## config.mk

```make
export PLATFORM = ihp-sg13g2
export DESIGN_NAME = alu_execute_stage
export DESIGN_NICKNAME = d
export VERILOG_FILES = /design/src/rtl/alu_execute_stage.sv
export SDC_FILE = /design/constraint.sdc
export NUM_CORES = 1
export LEC_CHECK = 0
export BUFFER_PORTS_ARGS = -buffer_cell sg13g2_buf_2
export CAP_MARGIN = 40
export CORE_MARGIN = 20
export CORE_UTILIZATION = 40
export DETAILED_ROUTE_END_ITERATION = 8
export HOLD_SLACK_MARGIN = 0.08
export PLACE_DENSITY = 0.71
export SLEW_MARGIN = 20
export SYNTH_ARGS = -nofsm -noshare
export SYNTH_HDL_FRONTEND = slang
export SYNTH_SLANG_ARGS = --single-unit
```

## constraint.sdc

```tcl
create_clock -name clk -period 3.6 [get_ports clk]
set_input_delay 0.18 -clock clk [delete_from_list [all_inputs] [get_ports clk]]
set_output_delay 0.18 -clock clk [all_outputs]
set_load 0.05 [all_outputs]
```

## src/rtl/alu_execute_stage.sv

```systemverilog
// alu_execute_stage: ID/EX pipeline register, ALU, beq/bne resolution and
// EX/MEM pipeline register of the pipelined RISC-V core.
// Optional feature macro: EX_FORWARD_EN (forward the EX/MEM result to the
// E-stage operands). Without it, operands come only from the ID/EX register.
module alu_execute_stage #(
  parameter int XLEN = 32
) (
  input  logic            clk,
  input  logic            rst_n,
  input  logic            StallE,
  input  logic            FlushE,
  input  logic            ValidD,
  input  logic [2:0]      ALUControlD,
  input  logic [2:0]      funct3D,
  input  logic            BranchD,
  input  logic            RegWriteD,
  input  logic            ALUSrcD,
  input  logic [4:0]      Rs1D,
  input  logic [4:0]      Rs2D,
  input  logic [4:0]      RdD,
  input  logic [XLEN-1:0] RD1D,
  input  logic [XLEN-1:0] RD2D,
  input  logic [XLEN-1:0] ImmExtD,
  input  logic [XLEN-1:0] PCD,
  output logic            ValidM,
  output logic            RegWriteM,
  output logic [4:0]      RdM,
  output logic [XLEN-1:0] ALUResultM,
  output logic [XLEN-1:0] WriteDataM,
  output logic            BranchTakenE,
  output logic [XLEN-1:0] PCTargetE
);

`ifdef EX_FORWARD_EN
  localparam bit FwdEn = 1'b1;
`else
  localparam bit FwdEn = 1'b0;
`endif

  typedef struct packed {
    logic            valid;
    logic            reg_write;
    logic            branch;
    logic            alu_src;
    logic [2:0]      alu_ctl;
    logic [2:0]      funct3;
    logic [4:0]      rs1;
    logic [4:0]      rs2;
    logic [4:0]      rd;
    logic [XLEN-1:0] rd1;
    logic [XLEN-1:0] rd2;
    logic [XLEN-1:0] imm;
    logic [XLEN-1:0] pc;
  } id_ex_t;

  typedef struct packed {
    logic            valid;
    logic            reg_write;
    logic [4:0]      rd;
    logic [XLEN-1:0] alu_result;
    logic [XLEN-1:0] write_data;
  } ex_mem_t;

  id_ex_t  id_ex_d, id_ex_q;
  ex_mem_t ex_mem_d, ex_mem_q;

  logic            fwd_a, fwd_b;
  logic [XLEN-1:0] rd2_fwd;
  logic [XLEN-1:0] src_a, src_b;
  logic [XLEN-1:0] alu_result_e;
  logic            zero_e;

  // ID/EX next value: flush beats stall, stall holds, otherwise capture decode
  always_comb begin
    id_ex_d = id_ex_q;
    if (FlushE) begin
      id_ex_d = '0;
    end else if (!StallE) begin
      id_ex_d.valid     = ValidD;
      id_ex_d.reg_write = RegWriteD;
      id_ex_d.branch    = BranchD;
      id_ex_d.alu_src   = ALUSrcD;
      id_ex_d.alu_ctl   = ALUControlD;
      id_ex_d.funct3    = funct3D;
      id_ex_d.rs1       = Rs1D;
      id_ex_d.rs2       = Rs2D;
      id_ex_d.rd        = RdD;
      id_ex_d.rd1       = RD1D;
      id_ex_d.rd2       = RD2D;
      id_ex_d.imm       = ImmExtD;
      id_ex_d.pc        = PCD;
    end
  end

  // ID/EX register
  always_ff @(posedge clk or negedge rst_n) begin
    if (!rst_n) id_ex_q <= '0;
    else        id_ex_q <= id_ex_d;
  end

  // Operand selection; the M-stage result replaces a stale register value
  // when forwarding is built in (never for x0)
  always_comb begin
    fwd_a = FwdEn & ex_mem_q.valid & ex_mem_q.reg_write & (ex_mem_q.rd != 5'd0)
            & (ex_mem_q.rd == id_ex_q.rs1);
    fwd_b = FwdEn & ex_mem_q.valid & ex_mem_q.reg_write & (ex_mem_q.rd != 5'd0)
            & (ex_mem_q.rd == id_ex_q.rs2);
    src_a   = fwd_a ? ex_mem_q.alu_result : id_ex_q.rd1;
    rd2_fwd = fwd_b ? ex_mem_q.alu_result : id_ex_q.rd2;
    src_b   = id_ex_q.alu_src ? id_ex_q.imm : rd2_fwd;
  end

  // ALU; unused codes yield zero
  always_comb begin
    alu_result_e = '0;
    case (id_ex_q.alu_ctl)
      3'b000:  alu_result_e = src_a + src_b;
      3'b001:  alu_result_e = src_a - src_b;
      3'b010:  alu_result_e = src_a & src_b;
      3'b011:  alu_result_e = src_a | src_b;
      3'b101:  alu_result_e[0] = $signed(src_a) < $signed(src_b);
      default: alu_result_e = '0;
    endcase
  end

  // Branch resolution and target
  always_comb begin
    zero_e       = (alu_result_e == '0);
    BranchTakenE = id_ex_q.valid & id_ex_q.branch &
                   (((id_ex_q.funct3 == 3'b000) & zero_e) |
                    ((id_ex_q.funct3 == 3'b001) & ~zero_e));
    PCTargetE    = id_ex_q.pc + id_ex_q.imm;
  end

  // EX/MEM next value: a stall pushes a bubble into M
  always_comb begin
    ex_mem_d = ex_mem_q;
    if (StallE) begin
      ex_mem_d.valid     = 1'b0;
      ex_mem_d.reg_write = 1'b0;
    end else begin
      ex_mem_d.valid      = id_ex_q.valid;
      ex_mem_d.reg_write  = id_ex_q.reg_write & id_ex_q.valid;
      ex_mem_d.rd         = id_ex_q.rd;
      ex_mem_d.alu_result = alu_result_e;
      ex_mem_d.write_data = rd2_fwd;
    end
  end

  // EX/MEM register
  always_ff @(posedge clk or negedge rst_n) begin
    if (!rst_n) ex_mem_q <= '0;
    else        ex_mem_q <= ex_mem_d;
  end

  assign ValidM     = ex_mem_q.valid;
  assign RegWriteM  = ex_mem_q.reg_write;
  assign RdM        = ex_mem_q.rd;
  assign ALUResultM = ex_mem_q.alu_result;
  assign WriteDataM = ex_mem_q.write_data;

endmodule

```

==> metrics.md, run 1 <==
| Metric | Value |
|---|---|
| Commonest cells in the netlist | `nand2_1 (409), a21oi_1 (246), dfrbpq_1 (214), buf_1 (181), o21ai_1 (130)` |
| IO buf count | `250` |
| Fin. Hold Viols | `0` |
| GR Overflow Total | `0` |
| Largest family of logic cells by synthesized area | `simple AND/OR/NAND/NOR gates` |
| Antenna fix cells | `0` |
| Std cell rows | `69` |
| Mux cell area share after synthesis | `0.0574` |
| WL Metal3 | `32.0 mm` |
| Total core area | `roughly 69000 sq um` |
| Worst Setup End Kind | `primary output` |
| Final worst slack | `-0.322 ns` |
| Tot Pwr | `6.86 mW` |
| Post-DRT Antenna Nets | `0` |
| Fin crit period | `between 3 and 4 ns` |
| WL Metal4 | `4.53 mm` |
| Peak Freq | `0.255 GHz` |
| Unique masters post-synth | `38` |
| Sequential share of the synthesized area | `0.377` |
| RSZ-0062 raised after global routing | `yes` |
| Drt total wl | `between 70 and 80 mm` |
| Max-fanout violation count | `0` |
| Hold_sp | `RD2D[30]` |
| Dpl cells | `2304` |
| Largest net degree at the start of global routing | `9` |
| Psw | `1.62 mW` |
| Top cells by area, synth | `dfrbpq_1 (38%), nand2_1 (11%), a21oi_1 (8.0%), mux2_1 (5.7%), buf_1 (4.7%)` |
| Compound-Gate Fraction of Synth Area | `0.174` |
| WS Path Type | `reg2out` |
| Pins Over Slew Limit | `0` |
| Sw Ratio | `0.237` |
| Mapped cell area | `27800 sq um` |
| Vias in the first global route | `between 15000 and 20000` |
| Combinational power share | `0.205` |
| Vias | `15800` |
| Crit-path max FO | `8` |
| WP data required | `3.42 ns` |
| CTS clk-pin slew, worst paths | `0.03 ns` |
| Internal power | `5.23 mW` |
| Xor/xnor cell area share of the yosys netlist | `0.0574` |
| Metal2 WL | `35.9 mm` |
| Status | `finished, violations left` |
| WL per Instance | `28.8 microns` |
| # DRC | `0` |
| Mapped Nets | `2185` |
| Die X | `304 microns` |
| Global-route wire length before repair | `109 mm` |
| Clock Latency Late Sink | `0.31 ns` |
| Failing checks | `setup timing` |
| Well tap count | `0` |
| CTS tree | `built` |
| Ys Warns | `1` |
| Nets@finish | `2672` |
| Share of cells above drive strength 1 | `0.150` |
| Drt pass-1 iters | `5` |
| H-tree Lvls | `2` |
| Max-Cap Viols | `0` |
| Starting Density | `0.405` |
| CP startpoint kind | `register` |
| Sequential share of power | `0.515` |
| Final Non-Filler Cells | `2515` |
| HPWL after detailed placement | `56.3 mm` |
| Die height | `304 microns` |
| Hold Path Class | `in2reg` |
| P_leak | `about 2400 nW` |
| Period utilization | `1.09` |
| Seq cells post-synth | `between 200 and 250` |
| Syn Area/Cell | `~14 sq um` |
| CTS Sinks | `about 210` |
| Total die area | `between 90000 and 100000 sq um` |
| Simple-Gate Fraction of Synth Area | `0.244` |
| Clock share of power | `0.279` |
| Slew margin rel. | `0.764` |
| Final Core Density | `0.499` |
| Top-area cell type share of the netlist area | `0.377` |
| Primary FF master, synth | `dfrbpq_1` |
| Worst VDD drop | `3000 uV` |
| Overall global routing resource usage | `0.0989` |
| Placer congestion estimate | `0.560` |
| # IOs | `approximately 260` |
| Post-Synthesis Cells | `slightly above 2000` |
| Worst setup path start | `id_ex_q[149]` |
| Area Overhead vs Synth | `23.1%` |
| RR Startpoint | `id_ex_q[149]` |
| Crit path DAT | `3.74 ns` |
| Root Buffer | `buf_8` |
| Initial antenna violation count | `0` |
| Synth area leader | `dfrbpq_1` |
| Setup Skew | `0.0151 ns` |
| Iteration-0 DRC Markers | `911` |
| Via density per instance | `6.28` |
| Worst-Margin Slew | `0.591 ns` |
| Count leader, synth | `nand2_1` |
| TritonCTS Buffers | `32` |
| Power Density | `~200 nW/um^2` |
| Longest Clk Path Bufs | `3` |
| Final setup violation count | `1` |
cell families after synthesis:
kind of cell	after synthesis
AO/OA/AOI/OAI	487
XOR/XNOR	110
buffers and inverters	311
flip-flops	214
multiplexers	88
AND/OR/NAND/NOR	818
cell usage in the layout, fill, tap and decap left out, types with 5 or more instances in the layout:
cell type,netlist,routed
and3_1,5,5
nand3_1,43,43
nand2b_1,26,26
dfrbpq_2,0,6
a221oi_1,37,37
dlygate4sd3_1,0,134
and2_1,37,35
nand4_1,17,17
nor2_1,117,114
xnor2_1,79,79
buf_2,33,270
a21oi_2,4,6
a22oi_1,33,33
a21o_1,36,35
buf_16,2,30
dfrbpq_1,214,208
or2_1,25,25
nor2b_1,22,22
buf_8,6,17
mux2_2,1,8
nor4_2,7,12
and4_1,6,6
buf_1,181,278
nor2_2,4,7
mux2_1,87,80
inv_1,67,67
xor2_1,31,31
or4_1,9,9
nor4_1,20,15
nor3_2,2,9
or3_1,9,9
nor3_1,55,48
nand2_1,409,407
a21oi_1,246,244
o21ai_1,130,130
critical path, cell delays in order (launching register included):
cell and delay (ns):
dfrbpq_2 0.20, buf_16 0.09, buf_16 0.07, buf_8 0.06, mux2_1 0.17, xnor2_1 0.16, buf_1 0.10, nand2_1 0.03
nor2_1 0.05, a221oi_1 0.17, buf_2 0.14, nand4_1 0.15, a21o_1 0.17, and3_2 0.11, nor4_2 0.18, nor3_1 0.11
a221oi_1 0.20, buf_1 0.13, mux2_1 0.11, a21oi_1 0.07, or4_1 0.22, nor4_2 0.15, nand4_1 0.18, buf_2 0.13
mux2_2 0.17, buf_8 0.10
registers in the layout, indices dropped and copies added, names as in the netlist:
| signal | cells |
|---|---|
| WriteDataM | 32 |
| ALUResultM | 32 |
| ValidM | 1 |
| RegWriteM | 1 |
| RdM | 5 |
| src_a | 32 |
| id_ex_q | 79 |
| rd2_fwd | 32 |
through the flow:
stage	cell area, sq um	TNS (ns)	worst slack, ns	hold slack [ns]
after floorplan	27800	0	0.338	0.255
after CTS	33900	-0.333	-0.333	0.0823
after global placement	30000	-0.253	-0.253	0.263
after global routing	34300	-0.694	-0.604	0.0877
after detailed placement	30000	-0.266	-0.266	0.278
final	34300	-0.322	-0.322	0.0992
per-layer routing:
metal,GRT usage,share of wire
Metal2,0.238,0.50
Metal4,0.00892,0.062
Metal3,0.158,0.44
Metal5,0,0
repair_timing:
item,4_1_cts,5_1_grt
setup endpoints to repair,4,6
pin swaps,27,39
endpoints found under the hold margin,132,1
gates resized for setup,32,35
hold buffers,133,1
setup buffers,22,23
worst paths after layout:
kind                                  endpoint  slack, ns  depth (start not counted)
worst max-delay path              BranchTakenE      -0.32                         25
worst max register to register  ALUResultM[30]       0.37                         25
worst min-delay path               rd2_fwd[30]        0.1                          3
max in group asynchronous        ALUResultM[4]       2.08                          6
min in group asynchronous          id_ex_q[22]       0.45                          2
worst min register to register       RegWriteM       0.29                          1
power groups by stage:
| stage | Clock, mW | Sequential, mW | Combinational [mW] |
|---|---|---|---|
| 3_3_place_gp | 0 | 3.56 | 1.25 |
| 3_5_place_dp | 0 | 3.56 | 1.27 |
| 6_report | 1.91 | 3.53 | 1.41 |
| 4_1_cts | 1.93 | 3.53 | 1.38 |
| 5_1_grt | 2.01 | 3.55 | 1.52 |
| 2_1_floorplan | 0 | 3.65 | 0.768 |
layout make-up:
cell class	instances	area (sq um)
Fill cell	3926	34500
Multi-Input combinational cell	1503	15000
Sequential cell	214	10500
Timing Repair Buffer	697	7040
Clock buffer	33	1390
Inverter	67	365
Clock inverter	1	7.26
No activity file was read; power rests on OpenSTA's default activity.
==> run 2: changes to the inputs <==
--- a/config.mk
+++ b/config.mk
@@ -16,3 +16,4 @@
 export SYNTH_ARGS = -nofsm -noshare
 export SYNTH_HDL_FRONTEND = slang
 export SYNTH_SLANG_ARGS = --single-unit
+export TNS_END_PERCENT = 20
==> run 2 against run 1 <==
Against the previous run:
- the run still ends with setup timing unresolved
- clock-buffer cell count stayed put
- sequential share of layout area is 0.21 points higher
- clock power about the same
- maximum frequency decreased by 0.78%
- register-to-register slack got worse by 0.05 ns
- sequential power is essentially flat
- non-clock buffer count fell by 16
- design area down 0.77%
- global-route usage barely moved
- largest cell class unchanged
==> metrics.md, run 2 (synthesis results as in run 1) <==
| Metric | Value |
|---|---|
| Global-route wire length before repair | `around 110 mm` |
| Overall global routing resource usage | `0.0986` |
| Worst VDD drop | `3000 uV` |
| WL Metal3 | `32.2 mm` |
| Drt total wl | `~72 mm` |
| Failing checks | `setup timing` |
| Longest Clk Path Bufs | `3` |
| Fill count | `3942` |
| Dpl cells | `2304` |
| Placed inst area | `30000 sq um` |
| Combinational power share | `0.205` |
| Max FFs per register | `79` |
| Vias | `15800` |
| IO buf count | `between 200 and 300` |
| Slew margin rel. | `0.761` |
| WL Metal4 | `4.44 mm` |
| Setup Skew | `0.0137 ns` |
| Final setup violation count | `4` |
| Total core area | `a little under 70000 sq um` |
| Area Overhead vs Synth | `22.2%` |
| CTS clk-pin slew, worst paths | `0.03 ns` |
| Post-Place Worst Slack | `-0.266 ns` |
| Starting Density | `0.405` |
| Final worst slack | `-0.353 ns` |
| Internal power | `5.22 mW` |
| Well tap count | `0` |
| Antenna fix cells | `0` |
| Multi-input logic area | `~15000 sq um` |
| Crit path DAT | `between 3 and 4 ns` |
| Clock share of power | `0.280` |
| Drt pass-1 iters | `5` |
| Final instance area | `34000 sq um` |
| Max-fanout violation count | `0` |
| Hold Path Class | `in2reg` |
| Fin. Hold Viols | `0` |
| Sequential share of power | `0.516` |
| Most frequent cells in the layout | `nand2_1 (409), buf_1 (270), buf_2 (262), a21oi_1 (243), dfrbpq_1 (213)` |
| Final Core Density | `0.495` |
| Root Buffer | `buf_8` |
| P_leak | `2400 nW` |
| WS Path Type | `reg2out` |
| Period utilization | `1.10` |
| Fin crit period | `3.95 ns` |
| WL per Instance | `~29 microns` |
| Sw Ratio | `0.237` |
| TritonCTS Buffers | `32` |
| Status | `finished, violations left` |
| GR Overflow Total | `0` |
| Post-DRT Antenna Nets | `0` |
| Register Area | `10500 sq um` |
| Commonest non-fill, non-tap cell in the layout | `nand2_1` |
| Std cell rows | `69` |
| Crit-path max FO | `8` |
| Hold_ws | `0.0992 ns` |
| Metal2 WL | `~36 mm` |
| Iteration-0 DRC Markers | `936` |
| Reg with most FFs | `id_ex_q` |
| RSZ-0062 raised after global routing | `yes` |
| Placer congestion estimate | `0.560` |
| WP data required | `3.42 ns` |
| Die height | `304 microns` |
| H-tree Lvls | `2` |
| Total die area | `92300 sq um` |
| Max-Cap Viols | `0` |
| CTS Sinks | `214` |
| Largest net degree at the start of global routing | `9` |
| Worst Setup End Kind | `primary output` |
| Die X | `304 microns` |
| Clock Latency Late Sink | `0.31 ns` |
| CTS tree | `built` |
| HPWL after detailed placement | `~56 mm` |
| Peak Freq | `0.253 GHz` |
| Share of cells above drive strength 1 | `0.140` |
| # DRC | `0` |
| Via density per instance | `6.32` |
| Final Non-Filler Cells | `2499` |
| Power Density | `between 200 and 250 nW/um^2` |
| # IOs | `between 200 and 300` |
| CP startpoint kind | `register` |
| Psw | `~1.6 mW` |
| Initial antenna violation count | `0` |
| Vias in the first global route | `15600` |
| Pins Over Slew Limit | `0` |
| Worst-Margin Slew | `0.600 ns` |
| CP max-delay cell | `a221oi_1` |
| Nets@finish | `2656` |
| Crit-path max cell delay | `0.32 ns` |
## run 2: cell types whose count changed in the layout (fill, tap and decap cells not counted), sizes merged
| cell | delta |
|---|---|
| buf | -16 |
## run 2: timing repair
item | CTS | global route
setup endpoints to repair | 4 | 8
pin swaps | 24 | 19
resized for setup | 25 | 17
setup buffers | 15 | 13
hold buffers | 133 | 1
endpoints found under the hold margin | 132 | 1
## run 2: final timing paths
check / from / end / slack [ns] / cells past startpoint
worst max-delay path: id_ex_q[149] / BranchTakenE / -0.35 / 25
worst min-delay path: RD2D[30] / rd2_fwd[30] / 0.1 / 3
worst max register to register: id_ex_q[149] / ALUResultM[30] / 0.32 / 25
worst min register to register: id_ex_q[151] / RegWriteM / 0.29 / 1
max in group asynchronous: rst_n / WriteDataM[8] / 2.06 / 6
min in group asynchronous: rst_n / id_ex_q[22] / 0.44 / 2
## run 2: final cells by class
class                           count  area share
Multi-Input combinational cell   1503       0.438
Clock inverter                      1    0.000213
Sequential cell                   214       0.308
Timing Repair Buffer              681       0.202
Clock buffer                       33      0.0408
Inverter                           67      0.0107
## run 2: metal layers
layer / GRT usage / vias up / share of wire
Metal1: - / 7921 / -
Metal2: 0.237 / 7265 / 0.49
Metal3: 0.158 / 599 / 0.45
Metal4: 0.00860 / 0 / 0.061
Metal5: 0 / - / 0
## run 2: power groups by stage
stage	combinational, mW	clock (mW)	sequential [mW]
6_report	1.40	1.92	3.53
5_1_grt	1.52	2.01	3.55
4_1_cts	1.38	1.93	3.53
3_5_place_dp	1.27	0	3.56
3_3_place_gp	1.25	0	3.56
2_1_floorplan	0.768	0	3.65
## run 2: per-stage QoR
step | setup TNS (ns) | power [mW]
floorplan | 0 | 4.42
global placement | -0.253 | 4.80
detailed placement | -0.266 | 4.83
CTS | -0.537 | 6.84
global route | -2.22 | 7.08
finish | -0.620 | 6.85
## run 2: worst max-delay path: cells and delay by family (launching register included)
family | cells | cell delay (ns)
multiplexers | 2 | 0.37
flip-flops | 1 | 0.20
buffers and inverters | 9 | 1.02
AND/OR/NAND/NOR | 6 | 0.67
AO/OA/AOI/OAI | 8 | 1.20
==> run 3: changes to the inputs <==
--- a/config.mk
+++ b/config.mk
@@ -11,7 +11,7 @@
 export CORE_UTILIZATION = 40
 export DETAILED_ROUTE_END_ITERATION = 8
 export HOLD_SLACK_MARGIN = 0.08
-export PLACE_DENSITY = 0.71
+export PLACE_DENSITY = 0.63
 export SLEW_MARGIN = 20
 export SYNTH_ARGS = -nofsm -noshare
 export SYNTH_HDL_FRONTEND = slang
==> run 3 against run 2 <==
Against the previous run:
- the run still ends with setup timing unresolved
- critical path type unchanged
- worst hold slack hardly changed
- cell count is 4.2% higher
- global-route usage hardly changed
- total power is 0.91% higher
- register-to-register slack worse by 0.51 ns
- core utilization is 1.1 points higher
- maximum frequency is 0.22% higher
==> metrics.md, run 3 (synthesis results as in run 1) <==
| Metric | Value |
|---|---|
| Area Overhead vs Synth | `25.0%` |
| Metal2 WL | `35.5 mm` |
| WL Metal4 | `3.25 mm` |
| Worst-Margin Slew | `between 0.7 and 0.8 ns` |
| Longest Clk Path Bufs | `3` |
| IO buf count | `250` |
| WS Path Type | `reg2out` |
| Initial antenna violation count | `0` |
| HPWL after detailed placement | `roughly 56 mm` |
| Reg with most FFs | `id_ex_q` |
| Die height | `304 microns` |
| GR Overflow Total | `0` |
| Fin crit period | `3.94 ns` |
| CTS Sinks | `approximately 210` |
| Final worst slack | `-0.344 ns` |
| WL Metal3 | `32.5 mm` |
| Sw Ratio | `0.239` |
| Max FFs per register | `about 80` |
| Nets@finish | `2762` |
| Most frequent cells in the layout | `nand2_1 (409), buf_1 (368), buf_2 (269), a21oi_1 (242), dfrbpq_1 (213)` |
| WL per Instance | `27.3 microns` |
| Iteration-0 DRC Markers | `around 900` |
| Vias in the first global route | `15800` |
| Dpl cells | `2360` |
| Combinational power share | `0.209` |
| Via density per instance | `slightly above 6` |
| # DRC | `0` |
| Post-Place Worst Slack | `-0.114 ns` |
| Placer congestion estimate | `0.553` |
| Slew margin rel. | `0.701` |
| Max-Cap Viols | `0` |
| Starting Density | `0.405` |
| H-tree Lvls | `2` |
| Vias | `15900` |
| Share of cells above drive strength 1 | `0.135` |
| Power Density | `199 nW/um^2` |
| Root Buffer | `buf_8` |
| Fin. Hold Viols | `0` |
| Max-fanout violation count | `0` |
| Final setup violation count | `3` |
| Cell mode on critical path | `buf_1` |
| Std cell rows | `69` |
| Worst Setup End Kind | `primary output` |
| Final instance area | `34800 sq um` |
| Well tap count | `0` |
| Internal power | `5.26 mW` |
| Post-DRT Antenna Nets | `0` |
| CTS clk-pin slew, worst paths | `0.03 ns` |
| Post-Route Setup TNS | `-0.603 ns` |
| Pins Over Slew Limit | `0` |
| Final Core Density | `0.506` |
| CP startpoint kind | `register` |
| Total die area | `92300 sq um` |
| Hold_ws | `0.0997 ns` |
| Worst VDD drop | `9370 uV` |
| CP max-delay cell | `dfrbpq_2` |
| Placed inst area | `30400 sq um` |
| Failing checks | `setup timing` |
| Die X | `304 microns` |
| Hold Path Class | `in2reg` |
| Crit-path max FO | `8` |
| # IOs | `261` |
| WP data required | `3.42 ns` |
| Psw | `1.65 mW` |
| Commonest non-fill, non-tap cell in the layout | `nand2_1` |
| Peak Freq | `0.254 GHz` |
| RSZ-0062 raised after global routing | `yes` |
| Tot Pwr | `6.91 mW` |
| Crit path DAT | `3.76 ns` |
| Clock share of power | `0.281` |
| P_leak | `2340 nW` |
| Overall global routing resource usage | `0.0982` |
| TritonCTS Buffers | `32` |
| Drt pass-1 iters | `4` |
| Final Non-Filler Cells | `2605` |
| Global-route wire length before repair | `108 mm` |
| Setup Skew | `0.0139 ns` |
| Crit-path max cell delay | `0.21 ns` |
| Drt total wl | `71.2 mm` |
| Clock Latency Late Sink | `0.32 ns` |
| Status | `finished, violations left` |
| Total core area | `68700 sq um` |
| Period utilization | `1.10` |
| CTS tree | `built` |
| Sequential share of power | `0.510` |
| Largest net degree at the start of global routing | `9` |
| Antenna fix cells | `0` |
run 3: metal layers:
metal   part of all wire  GRT usage  vias to the layer above
Metal5          0.000014          0                        -
Metal4             0.046    0.00478                        2
Metal3              0.46      0.159                      436
Metal2              0.50      0.237                     7292
Metal1                 -          -                     8121
run 3: layout make-up:
cell class | count | area (sq um)
inverter | 67 | 365
sequential | 214 | 10500
timing repair buffer | 787 | 7630
clock inverter | 1 | 7.26
fill | 4019 | 33900
clock buffer | 33 | 1390
multi-input combinational | 1503 | 14900
run 3: final timing paths:
path,cells after the start,from,slack (ns),to
setup / recovery,29,id_ex_q[149],-0.34,BranchTakenE
hold / removal,3,funct3D[2],0.1,id_ex_q[145]
setup reg to reg,34,id_ex_q[149],-0.19,ALUResultM[30]
hold reg to reg,1,id_ex_q[151],0.28,RegWriteM
max in group asynchronous,5,rst_n,2.40,id_ex_q[0]
min in group asynchronous,1,rst_n,0.17,ALUResultM[23]
run 3: critical path: cells and delay by family, from the launching register on:
family	cells	cell delay, ns
muxes	2	0.36
buffers and inverters	14	1.30
and+or+nand+nor	6	0.71
DFF	1	0.21
xor gates and xnor gates	1	0.06
AOI/OAI and AO/OA	6	0.79
run 3: timing repair:
| action | 4_1_cts | 5_1_grt |
|---|---|---|
| gates resized for setup | 22 | 14 |
| endpoints found under the setup margin | 6 | 9 |
| setup buffers | 64 | 12 |
| hold endpoints to repair | 133 | 3 |
| hold buffers | 137 | 3 |
| pin swaps | 26 | 23 |
run 3: power by group through the flow:
stage	clock, mW	sequential (mW)	combinational (mW)
final	1.94	3.53	1.45
after global routing	2.04	3.54	1.58
after CTS	1.96	3.53	1.43
after detailed placement	0	3.55	1.30
after global placement	0	3.55	1.28
after floorplan	0	3.65	0.768
